**config.mk**
```make
export PLATFORM = asap7
export DESIGN_NAME = noc_switch3_rr
export DESIGN_NICKNAME = d
export VERILOG_FILES = /design/src/rtl/noc_switch3_rr.sv
export SDC_FILE = /design/constraint.sdc
export NUM_CORES = 1
export LEC_CHECK = 0
export ABC_AREA = 1
export BUFFER_PORTS_ARGS = -buffer_cell BUFx2_ASAP7_75t_R
export CAP_MARGIN = 10
export CORE_MARGIN = 1.5
export CORE_UTILIZATION = 55
export CORNER = TC
export CTS_CLUSTER_SIZE = 12
export DETAILED_ROUTE_END_ITERATION = 7
export PLACE_DENSITY = 0.72
export SYNTH_ARGS = -nofsm -noshare
export SYNTH_HDL_FRONTEND = slang
export SYNTH_SLANG_ARGS = --single-unit
export TNS_END_PERCENT = 20
```
**constraint.sdc**
```tcl
# times in ps, capacitances in fF
create_clock -name i_clk -period 630 [get_ports i_clk]
set_input_delay 126 -clock i_clk [delete_from_list [all_inputs] [get_ports i_clk]]
set_output_delay 126 -clock i_clk [all_outputs]
set_load 10 [all_outputs]
```
**src/rtl/noc_switch3_rr.sv**
```systemverilog
// Three-port hierarchical NoC switch: per-input FWFT FIFOs, destination-range routing and
// packet-aware round-robin arbitration on each output. Port 1 = top, 2 = bottom, 3 = right.
module noc_switch3_rr #(
  parameter int unsigned DataWidth = 32,
  parameter int unsigned AddrWidth = 8,
  parameter int unsigned FifoDepth = 8,
  parameter int unsigned TopMin    = 1,
  parameter int unsigned TopMax    = 1,
  parameter int unsigned BottomMin = 0,
  parameter int unsigned BottomMax = 0,
  parameter int unsigned CntWidth  = 16
) (
  input  logic                 i_clk,
  input  logic                 i_reset,
  input  logic [DataWidth-1:0] i_data1,
  input  logic [DataWidth-1:0] i_data2,
  input  logic [DataWidth-1:0] i_data3,
  input  logic                 i_last1,
  input  logic                 i_last2,
  input  logic                 i_last3,
  input  logic                 i_data_valid1,
  input  logic                 i_data_valid2,
  input  logic                 i_data_valid3,
  output logic                 o_data_ready1,
  output logic                 o_data_ready2,
  output logic                 o_data_ready3,
  output logic [DataWidth-1:0] o_data1,
  output logic [DataWidth-1:0] o_data2,
  output logic [DataWidth-1:0] o_data3,
  output logic                 o_last1,
  output logic                 o_last2,
  output logic                 o_last3,
  output logic                 o_data_valid1,
  output logic                 o_data_valid2,
  output logic                 o_data_valid3,
  input  logic                 i_data_ready1,
  input  logic                 i_data_ready2,
  input  logic                 i_data_ready3,
  output logic                 o_route_err,
  output logic [CntWidth-1:0]  o_drop_cnt
);

  localparam int unsigned FlitWidth = DataWidth + 1;
  localparam int unsigned IdxWidth  = $clog2(FifoDepth);
  localparam int unsigned PtrWidth  = IdxWidth + 1;

  localparam logic [AddrWidth-1:0] TopLo  = AddrWidth'(TopMin);
  localparam logic [AddrWidth-1:0] TopSpn = AddrWidth'(TopMax - TopMin);
  localparam logic [AddrWidth-1:0] BotLo  = AddrWidth'(BottomMin);
  localparam logic [AddrWidth-1:0] BotSpn = AddrWidth'(BottomMax - BottomMin);

  logic [DataWidth-1:0] in_data [3];
  logic                 in_last [3];
  logic                 in_valid [3];
  logic                 in_ready [3];
  logic                 out_ready [3];
  logic [DataWidth-1:0] out_data [3];
  logic                 out_last [3];
  logic                 out_valid [3];

  assign in_data[0]   = i_data1;
  assign in_data[1]   = i_data2;
  assign in_data[2]   = i_data3;
  assign in_last[0]   = i_last1;
  assign in_last[1]   = i_last2;
  assign in_last[2]   = i_last3;
  assign in_valid[0]  = i_data_valid1;
  assign in_valid[1]  = i_data_valid2;
  assign in_valid[2]  = i_data_valid3;
  assign out_ready[0] = i_data_ready1;
  assign out_ready[1] = i_data_ready2;
  assign out_ready[2] = i_data_ready3;

  assign o_data_ready1 = in_ready[0];
  assign o_data_ready2 = in_ready[1];
  assign o_data_ready3 = in_ready[2];
  assign o_data1       = out_data[0];
  assign o_data2       = out_data[1];
  assign o_data3       = out_data[2];
  assign o_last1       = out_last[0];
  assign o_last2       = out_last[1];
  assign o_last3       = out_last[2];
  assign o_data_valid1 = out_valid[0];
  assign o_data_valid2 = out_valid[1];
  assign o_data_valid3 = out_valid[2];

  // ---------------------------------------------------------------------------------------------
  // Input FIFOs (first-word fall-through)
  // ---------------------------------------------------------------------------------------------
  logic [FlitWidth-1:0] head [3];
  logic                 empty [3];
  logic                 pop [3];

  for (genvar g = 0; g < 3; g++) begin : g_fifo
    logic [FlitWidth-1:0] mem_q [FifoDepth];
    logic [PtrWidth-1:0]  wr_ptr_q, rd_ptr_q;
    logic                 full, push;

    // Extra pointer bit distinguishes full from empty when the index bits match.
    assign full        = (wr_ptr_q[IdxWidth] != rd_ptr_q[IdxWidth]) &&
                         (wr_ptr_q[IdxWidth-1:0] == rd_ptr_q[IdxWidth-1:0]);
    assign empty[g]    = (wr_ptr_q == rd_ptr_q);
    assign in_ready[g] = ~full & ~i_reset;
    assign push        = in_valid[g] & in_ready[g];
    assign head[g]     = mem_q[rd_ptr_q[IdxWidth-1:0]];

    always_ff @(posedge i_clk or posedge i_reset) begin
      if (i_reset) begin
        wr_ptr_q <= '0;
        rd_ptr_q <= '0;
      end else begin
        if (push)   wr_ptr_q <= wr_ptr_q + 1'b1;
        if (pop[g]) rd_ptr_q <= rd_ptr_q + 1'b1;
      end
    end

    always_ff @(posedge i_clk) begin
      if (push) mem_q[wr_ptr_q[IdxWidth-1:0]] <= {in_last[g], in_data[g]};
    end
  end

  // ---------------------------------------------------------------------------------------------
  // Routing: one-hot request vector per input, bit o = wants output o
  // ---------------------------------------------------------------------------------------------
  logic [AddrWidth-1:0] dest [3];
  logic                 hit_top [3];
  logic                 hit_bot [3];
  logic [2:0]           req [3];
  logic                 drop;

  for (genvar g = 0; g < 3; g++) begin : g_dec
    logic [AddrWidth-1:0] top_off, bot_off;
    assign dest[g]    = head[g][DataWidth-1 -: AddrWidth];
    // Offset compare gives an inclusive range test without a constant-true bound check.
    assign top_off    = dest[g] - TopLo;
    assign bot_off    = dest[g] - BotLo;
    assign hit_top[g] = (top_off <= TopSpn);
    assign hit_bot[g] = (bot_off <= BotSpn);
  end

  always_comb begin
    req[0] = 3'b000;
    req[1] = 3'b000;
    req[2] = 3'b000;
    drop   = 1'b0;
    if (!empty[0]) req[0] = hit_bot[0] ? 3'b010 : 3'b100;
    if (!empty[1]) req[1] = hit_top[1] ? 3'b001 : 3'b100;
    if (!empty[2]) begin
      if (hit_top[2])      req[2] = 3'b001;
      else if (hit_bot[2]) req[2] = 3'b010;
      else                 drop   = 1'b1;
    end
  end

  // ---------------------------------------------------------------------------------------------
  // Per-output packet-aware round-robin arbiters; candidate A is the lower-numbered input
  // ---------------------------------------------------------------------------------------------
  logic acc_a [3];
  logic acc_b [3];

  for (genvar o = 0; o < 3; o++) begin : g_arb
    localparam int unsigned CandA = (o == 0) ? 1 : 0;
    localparam int unsigned CandB = (o == 2) ? 1 : 2;

    logic locked_q, lock_sel_q, prio_q;
    logic req_a, req_b, sel, accept;

    assign req_a = req[CandA][o];
    assign req_b = req[CandB][o];

    always_comb begin
      sel = 1'b0;
      if (locked_q)                         sel = lock_sel_q;
      else if (prio_q ? req_b : req_a)      sel = prio_q;
      else                                  sel = ~prio_q;
    end

    assign out_valid[o] = sel ? req_b : req_a;
    assign out_data[o]  = sel ? head[CandB][DataWidth-1:0] : head[CandA][DataWidth-1:0];
    assign out_last[o]  = sel ? head[CandB][DataWidth] : head[CandA][DataWidth];
    assign accept       = out_valid[o] & out_ready[o];
    assign acc_a[o]     = accept & ~sel;
    assign acc_b[o]     = accept & sel;

    always_ff @(posedge i_clk or posedge i_reset) begin
      if (i_reset) begin
        locked_q   <= 1'b0;
        lock_sel_q <= 1'b0;
        prio_q     <= 1'b0;
      end else if (accept) begin
        if (out_last[o]) begin
          locked_q <= 1'b0;
          prio_q   <= ~sel;
        end else begin
          locked_q   <= 1'b1;
          lock_sel_q <= sel;
        end
      end
    end
  end

  // Each head routes to exactly one output, so at most one term per input is ever set.
  assign pop[0] = acc_a[1] | acc_a[2];
  assign pop[1] = acc_a[0] | acc_b[2];
  assign pop[2] = acc_b[0] | acc_b[1] | drop;

  // ---------------------------------------------------------------------------------------------
  // Drop accounting
  // ---------------------------------------------------------------------------------------------
  always_ff @(posedge i_clk or posedge i_reset) begin
    if (i_reset) begin
      o_route_err <= 1'b0;
      o_drop_cnt  <= '0;
    end else if (drop) begin
      o_route_err <= 1'b1;
      if (o_drop_cnt != {CntWidth{1'b1}}) o_drop_cnt <= o_drop_cnt + 1'b1;
    end
  end

endmodule

```
==> Yosys cells after proc, flatten, opt, wreduce, memory -nomap -nowiden <==
Memories as Yosys holds them, arrays and structs flattened.
Index checks and enable logic that the tools add are counted.
W data, S select, Z words.
{ "word_totals": {"register_bits": 50, "n_memories": 3, "mem_bits_rw": 792, "elab_cells": 122, "out_inout_bits": 122, "inputBits": 107} }
{ "mem_list": {"columns": ["memory", "depth", "width", "rd", "rd_clocked_by_memory_dff", "wr", "line_no", "text"], "rows": [
  ["g_fifo[0].mem_q", 8, 33, 1, 0, 1, "95", "logic [FlitWidth-1:0] mem_q [FifoDepth];"],
  ["g_fifo[1].mem_q", 8, 33, 1, 0, 1, "95", null],
  ["g_fifo[2].mem_q", 8, 33, 1, 0, 1, "95", null]
]} }
{ "classes": {"muxes": 37, "addsub": 9, "n_reduce_logical": 10, "eq_ne": 10, "magnitude_cmp": 4, "n_bitwise": 32} }
{ "ops": {"columns": ["op", "n"], "rows": [
  ["$mux W32", 3],
  ["$le A8 B1 Y1 const B", 4],
  ["$mux W1", 27],
  ["$add A4 B1 Y4 const B", 6],
  ["$add A16 B1 Y16 const B", 1],
  ["$ne A16 B16 Y1 const B", 1],
  ["$sub A8 B1 Y8 const B", 2],
  ["$and A1 B1 Y1", 15],
  ["$reduce_and A2 Y1", 7],
  ["$not A1 Y1", 13],
  ["$eq A4 B4 Y1", 3],
  ["$mux W3", 4],
  ["$eq A3 B3 Y1", 3],
  ["$mux W2", 3],
  ["$or A1 B1 Y1", 4],
  ["$logic_and A1 B1 Y1", 3],
  ["$ne A1 B1 Y1", 3]
]} }

==> Depth between registers and ports, before layout <==
An unclocked memory read counts as a cell.
{ "logic_depth": {"word_depth": 13, "ltp_mapped": 19, "mapped_depth_nobuf": 17} }

==> Worst setup path after synthesis <==
OpenSTA, ideal clock, no wires.
{ "synth_path": {"path_type": "input to register", "from": "input i_reset", "to": "memory g_fifo[2].mem_q[3][25] (netlist name)", "path_buffers": 2, "setup_ps": 18.0, "arrival_ps": 593.6, "stages": 11, "t_required_ps": 612.0, "path_slack_ps": 18.4, "path_cell_list": "INVx1 -> OAI21x1 -> INVx1 -> AND2x2 -> NAND2x1 -> NOR2x1 -> NAND2x1 -> BUFx2 -> BUFx2 -> NAND2x1 -> OA21x2"} }
{ "synth_between": {"elab_chain_cells": 5} }
{ "synth_lines": {"columns": ["item", "line_no", "text"], "rows": [
  ["start, declared", "14", "input logic i_reset,"],
  ["$not A1 Y1", "103", "assign in_ready[g] = ~full & ~i_reset;"],
  ["$and A1 B1 Y1", "103", null],
  ["via o_data_ready3", "26", "output logic o_data_ready3,"],
  ["$and A1 B1 Y1", "104", "assign push = in_valid[g] & in_ready[g];"],
  ["$mux W1", "118", "if (push) mem_q[wr_ptr_q[IdxWidth-1:0]] <= {in_last[g], in_data[g]};"],
  ["$mux W1 (not written as such)", "118", null],
  ["end, declared", "95", null]
]} }
The timed path passes the listed nets, and every way through them passes these cells.

==> Worst setup path after layout <==
{ "layout_path": {"from": "register g_fifo[2].rd_ptr_q[0]", "to": "output o_data2[7]"} }
{ "layout_between": {"elab_chain_cells": 9, "elab_cells_between_ends": 12, "classes_between": "add/sub: 1; order compare: 2; eq/ne: 1; mux: 7; memory: 1"} }
{ "layout_lines": {"columns": ["item", "line_no", "text"], "rows": [
  ["start, declared", "96", "logic [PtrWidth-1:0] wr_ptr_q, rd_ptr_q;"],
  ["start signal, assigned", "113", "if (pop[g]) rd_ptr_q <= rd_ptr_q + 1'b1;"],
  ["$mem_v2 Z8 W33", null, null],
  ["$sub A8 B1 Y8 / $le A8 B1 Y1 (equally long branches)", "135, 138", null],
  ["$le A8 B1 Y1 / $mux W2 (equally long branches)", "137, 150", null],
  ["$mux W2", "149", "if (hit_top[2]) req[2] = 3'b001;"],
  ["$mux W2", "148", "if (!empty[2]) begin"],
  ["$mux W1 (2 in series)", "174", "else if (prio_q ? req_b : req_a) sel = prio_q;"],
  ["$mux W1", "173", "if (locked_q) sel = lock_sel_q;"],
  ["$mux W32 (*)", "179", "assign out_data[o] = sel ? head[CandB][DataWidth-1:0] : head[CandA][DataWidth-1:0];"],
  ["end, declared", "28", "output logic [DataWidth-1:0] o_data2,"]
]} }
Every way passes the cells marked *; elsewhere a longest branch is shown, timed or not.

==> run summary <==
Worst-Margin Slew -> 190.4 ps
DP Area -> 626.8 µm²
Row count -> 123
Number of detailed-route iterations in the first pass -> 4
Top FF cell, synth -> DFFHQNx1
Peak VDD IR -> 0.01698 V
Largest family of logic cells by synthesized area -> compound AO/OA/AOI/OAI gates
CP startpoint kind -> register
Diode count -> 0
Core area -> 1106 µm²
Die Y -> 36.35 µm
CP arrival -> 558 ps
CTS tree -> done
Placer congestion estimate -> 0.6127
Share of cells above drive strength 1 -> 23.37%
Fill count -> 5847
Flop-to-flop setup slack -> 113 ps
Adder-cell share of the synthesized area -> 0%
Clock Skews -> 10.93 ps
Final instance area -> 675.7 µm²
CTS root buf -> BUFx8
#FFs+latches synth -> 842
Top-count cell post-synth -> DFFHQNx1
Failing checks -> setup timing
Layout Nets -> 5326
Vias in the first global route -> 37.87k
Clock Latency Late Sink -> 105 ps
Placed cell count -> 5353
CP max FO -> 31
Number of CTS-inserted buffers -> 80
XOR/XNOR share of the synthesized area -> 1.290%
Status -> finished, violations left
Reg2reg path depth -> 13
Post-route M2 wirelength -> 5.340 mm
Area contributors post-synth -> DFFHQNx1, NOR2x1, AO21x1
CP required -> 504 ps
Minimum clock period -> 683.8 ps
Post-synth top area cell -> DFFHQNx1
P_leak -> 569.2 nW
Syn Area/Cell -> 0.1232 µm²
Grt ovf -> 0
Vias per cell -> 7.737
CP max stage cell -> DFFASRHQNx1
Final Slew Violations -> 0
Initial Utilization -> 55.27%
DPL Wire Length -> 9.601 mm
Synth unique cells -> 42
Syn Inst Count -> 4962
Max Cap Viol -> 0
P&R area growth vs syn -> 10.49%
Remaining antenna violation count -> 0
Hold crit path type -> input port to asynchronous set/reset pin
Compound-Gate Fraction of Synth Area -> 28.43%
Die area -> 1321 µm²
Yosys top cell area share -> 37.76%
Crit Path Category -> register to primary output
RR Startpoint -> g_fifo[1].rd_ptr_q[2]
Final WL -> 14.65 mm
F_max -> 1462 MHz
M3 WL -> 7.237 mm
Routed length on M4 -> 1.464 mm
Seq/Total Area, Yosys -> 40.86%
WL/cell -> 2.640 µm
Final hold vios -> 0
Top cells by count, synth -> DFFHQNx1, NOR2x1, AO21x1
Cell Pwr Density -> 17100 nW/µm²
Post-route clock period utilization -> 108.5%
Via count -> 42.93k
DRC -> 0
Area of the mapped netlist -> 611.6 µm²
1st-iter DRT viols -> 872
Area of the multi-input gates -> 306.4 µm²
Largest net degree at the start of global routing -> 59
Gr usage total -> 13.11%
Ys Warns -> 1
Crit end category -> primary output
First-pass GRT wire length -> 21.71 mm
Setup WS post-layout -> -53.84 ps
Headroom to the max-slew limit -> 40.51%
Post-Layout Cell Count -> 5549
CP peak stage delay -> 65 ps
DIE WIDTH -> 36.35 µm
CTS clk-pin slew, worst paths -> 12 ps
Register area -> 249.9 µm²
Simple-gate share of the synthesized area -> 19.92%
Top Ports -> 229
RSZ-0062 raised after global routing -> yes
Final setup vio count -> 102
End of the worst register-to-register path -> g_fifo[1].mem_q[3][6]
Clock sinks -> 842
Placement Setup Slack -> 10.59 ps
H-tree Lvls -> 3
IO Port Bufs -> 228
Crit path cell chain -> BUFx6f -> BUFx12f -> NOR2x1 -> OAI21x1 -> AOI21x1 -> NOR2x1 -> NAND2x1 -> NOR2x1 -> BUFx6f -> NAND3x1 -> AOI21x1 -> AOI21x1 -> BUFx10 -> NOR2x1 -> AO21x1 -> BUFx4f
Clock Path Buffers -> 3
Post-synthesis async set-or-reset flop share -> 5.938%
Most frequent CP cell -> NOR2x1
Overall power -> 11.55 mW
==> metal layers <==
metal  vias to the layer above  share of wire, %  GRT usage, %
M6                           4             0.027       0.02325
M7                           -             0.068       0.07140
M1                       16405                 -             -
M2                       23717                36         30.02
M4                         397                10         2.863
M5                           8               4.0         3.269
M3                        2399                49         27.54
==> area by class of cell <==
type	count	share of cell area, %
repair buffers	456	7.222
well taps	308	1.329
tie cells	50	0.3237
clock inverters	3	0.1295
repair inverters	2	0.03453
clock buffers	101	3.977
multi-input cells	3084	45.34
flip-flops and latches	842	36.99
inverters	703	4.654
==> repair_timing <==
| action | 4_1_cts | 5_1_grt |
|---|---|---|
| setup endpoints to repair | 102 | 102 |
| gates cloned | 21 | 0 |
| endpoints found under the hold margin | 0 | 0 |
| resized for setup | 367 | 16 |
| pin swaps | 45 | 13 |
| setup buffers | 68 | 3 |
| hold buffers | 0 | 0 |
==> metrics by stage <==
stage	setup TNS, ps	utilization, %	hold slack (ps)
global placement	0	56.65	56.49
detailed placement	0	56.65	56.78
CTS	-3445	60.97	37.17
finish	-3832	61.07	47.41
global route	-5807	61.07	39.70
floorplan	0	-	53.90
==> kinds of logic after synthesis <==
logic type,Yosys count
other,1
XOR/XNOR,49
buffers and inverters,1035
AO/OA/AOI/OAI,1670
flip-flops,842
AND/OR/NAND/NOR,1365
==> power breakdown <==
part / total [mW] / internal, mW / leakage [nW] / switching, mW
combinational: 6.75 / 2.82 / 338 / 3.93
clock: 1.50 / 0.888 / 42.3 / 0.614
sequential: 3.31 / 2.94 / 189 / 0.368
==> how the worst max path moves through the flow <==
| stage | start | endpoint | slack [ps] | depth (start not counted) |
|---|---|---|---|---|
| finish | g_fifo[2].rd_ptr_q[0] | o_data2[7] | -54 | 16 |
| global route | g_fifo[2].rd_ptr_q[0] | o_data2[7] | -69 | 16 |
| CTS | g_fifo[2].rd_ptr_q[0] | o_data1[0] | -48 | 16 |
| detailed placement | g_fifo[1].rd_ptr_q[0] | o_data3[30] | 11 | 15 |
| global placement | g_fifo[1].rd_ptr_q[0] | o_data3[30] | 12 | 15 |
| floorplan | i_reset | g_fifo[2].mem_q[3][25] | 18 | 11 |
==> registers in the layout (all words and copies together) (netlist names) <==
signal	count
g_arb.locked_q	3
g_arb.lock_sel_q	3
g_fifo.wr_ptr_q	12
g_arb.prio_q	3
g_fifo.rd_ptr_q	12
o_route_err	1
o_drop_cnt	16
g_fifo.mem_q	792
==> cells in the final DEF (no fill, tap or decap), types with 77 or more instances in the layout <==
master    netlist  routed
AO21x1        705     702
AO221x1        95      95
AOI21x1       158     158
BUFx16f         0      77
BUFx2         269     143
BUFx3          40     174
BUFx6f         11     106
DFFHQNx1      792     792
INVx1         696     691
NAND2x1       446     434
NOR2x1        779     758
OA21x2        461     461
OAI21x1       147     147
==> worst max-delay path, delay by kind of cell (launching register included) <==
kind	cells	cell delay, ps
AOI/OAI and AO/OA	5	83
buffers and inverters	5	142
DFF	1	65
and+or+nand+nor	6	122
Power figures use the tool's default switching activity.
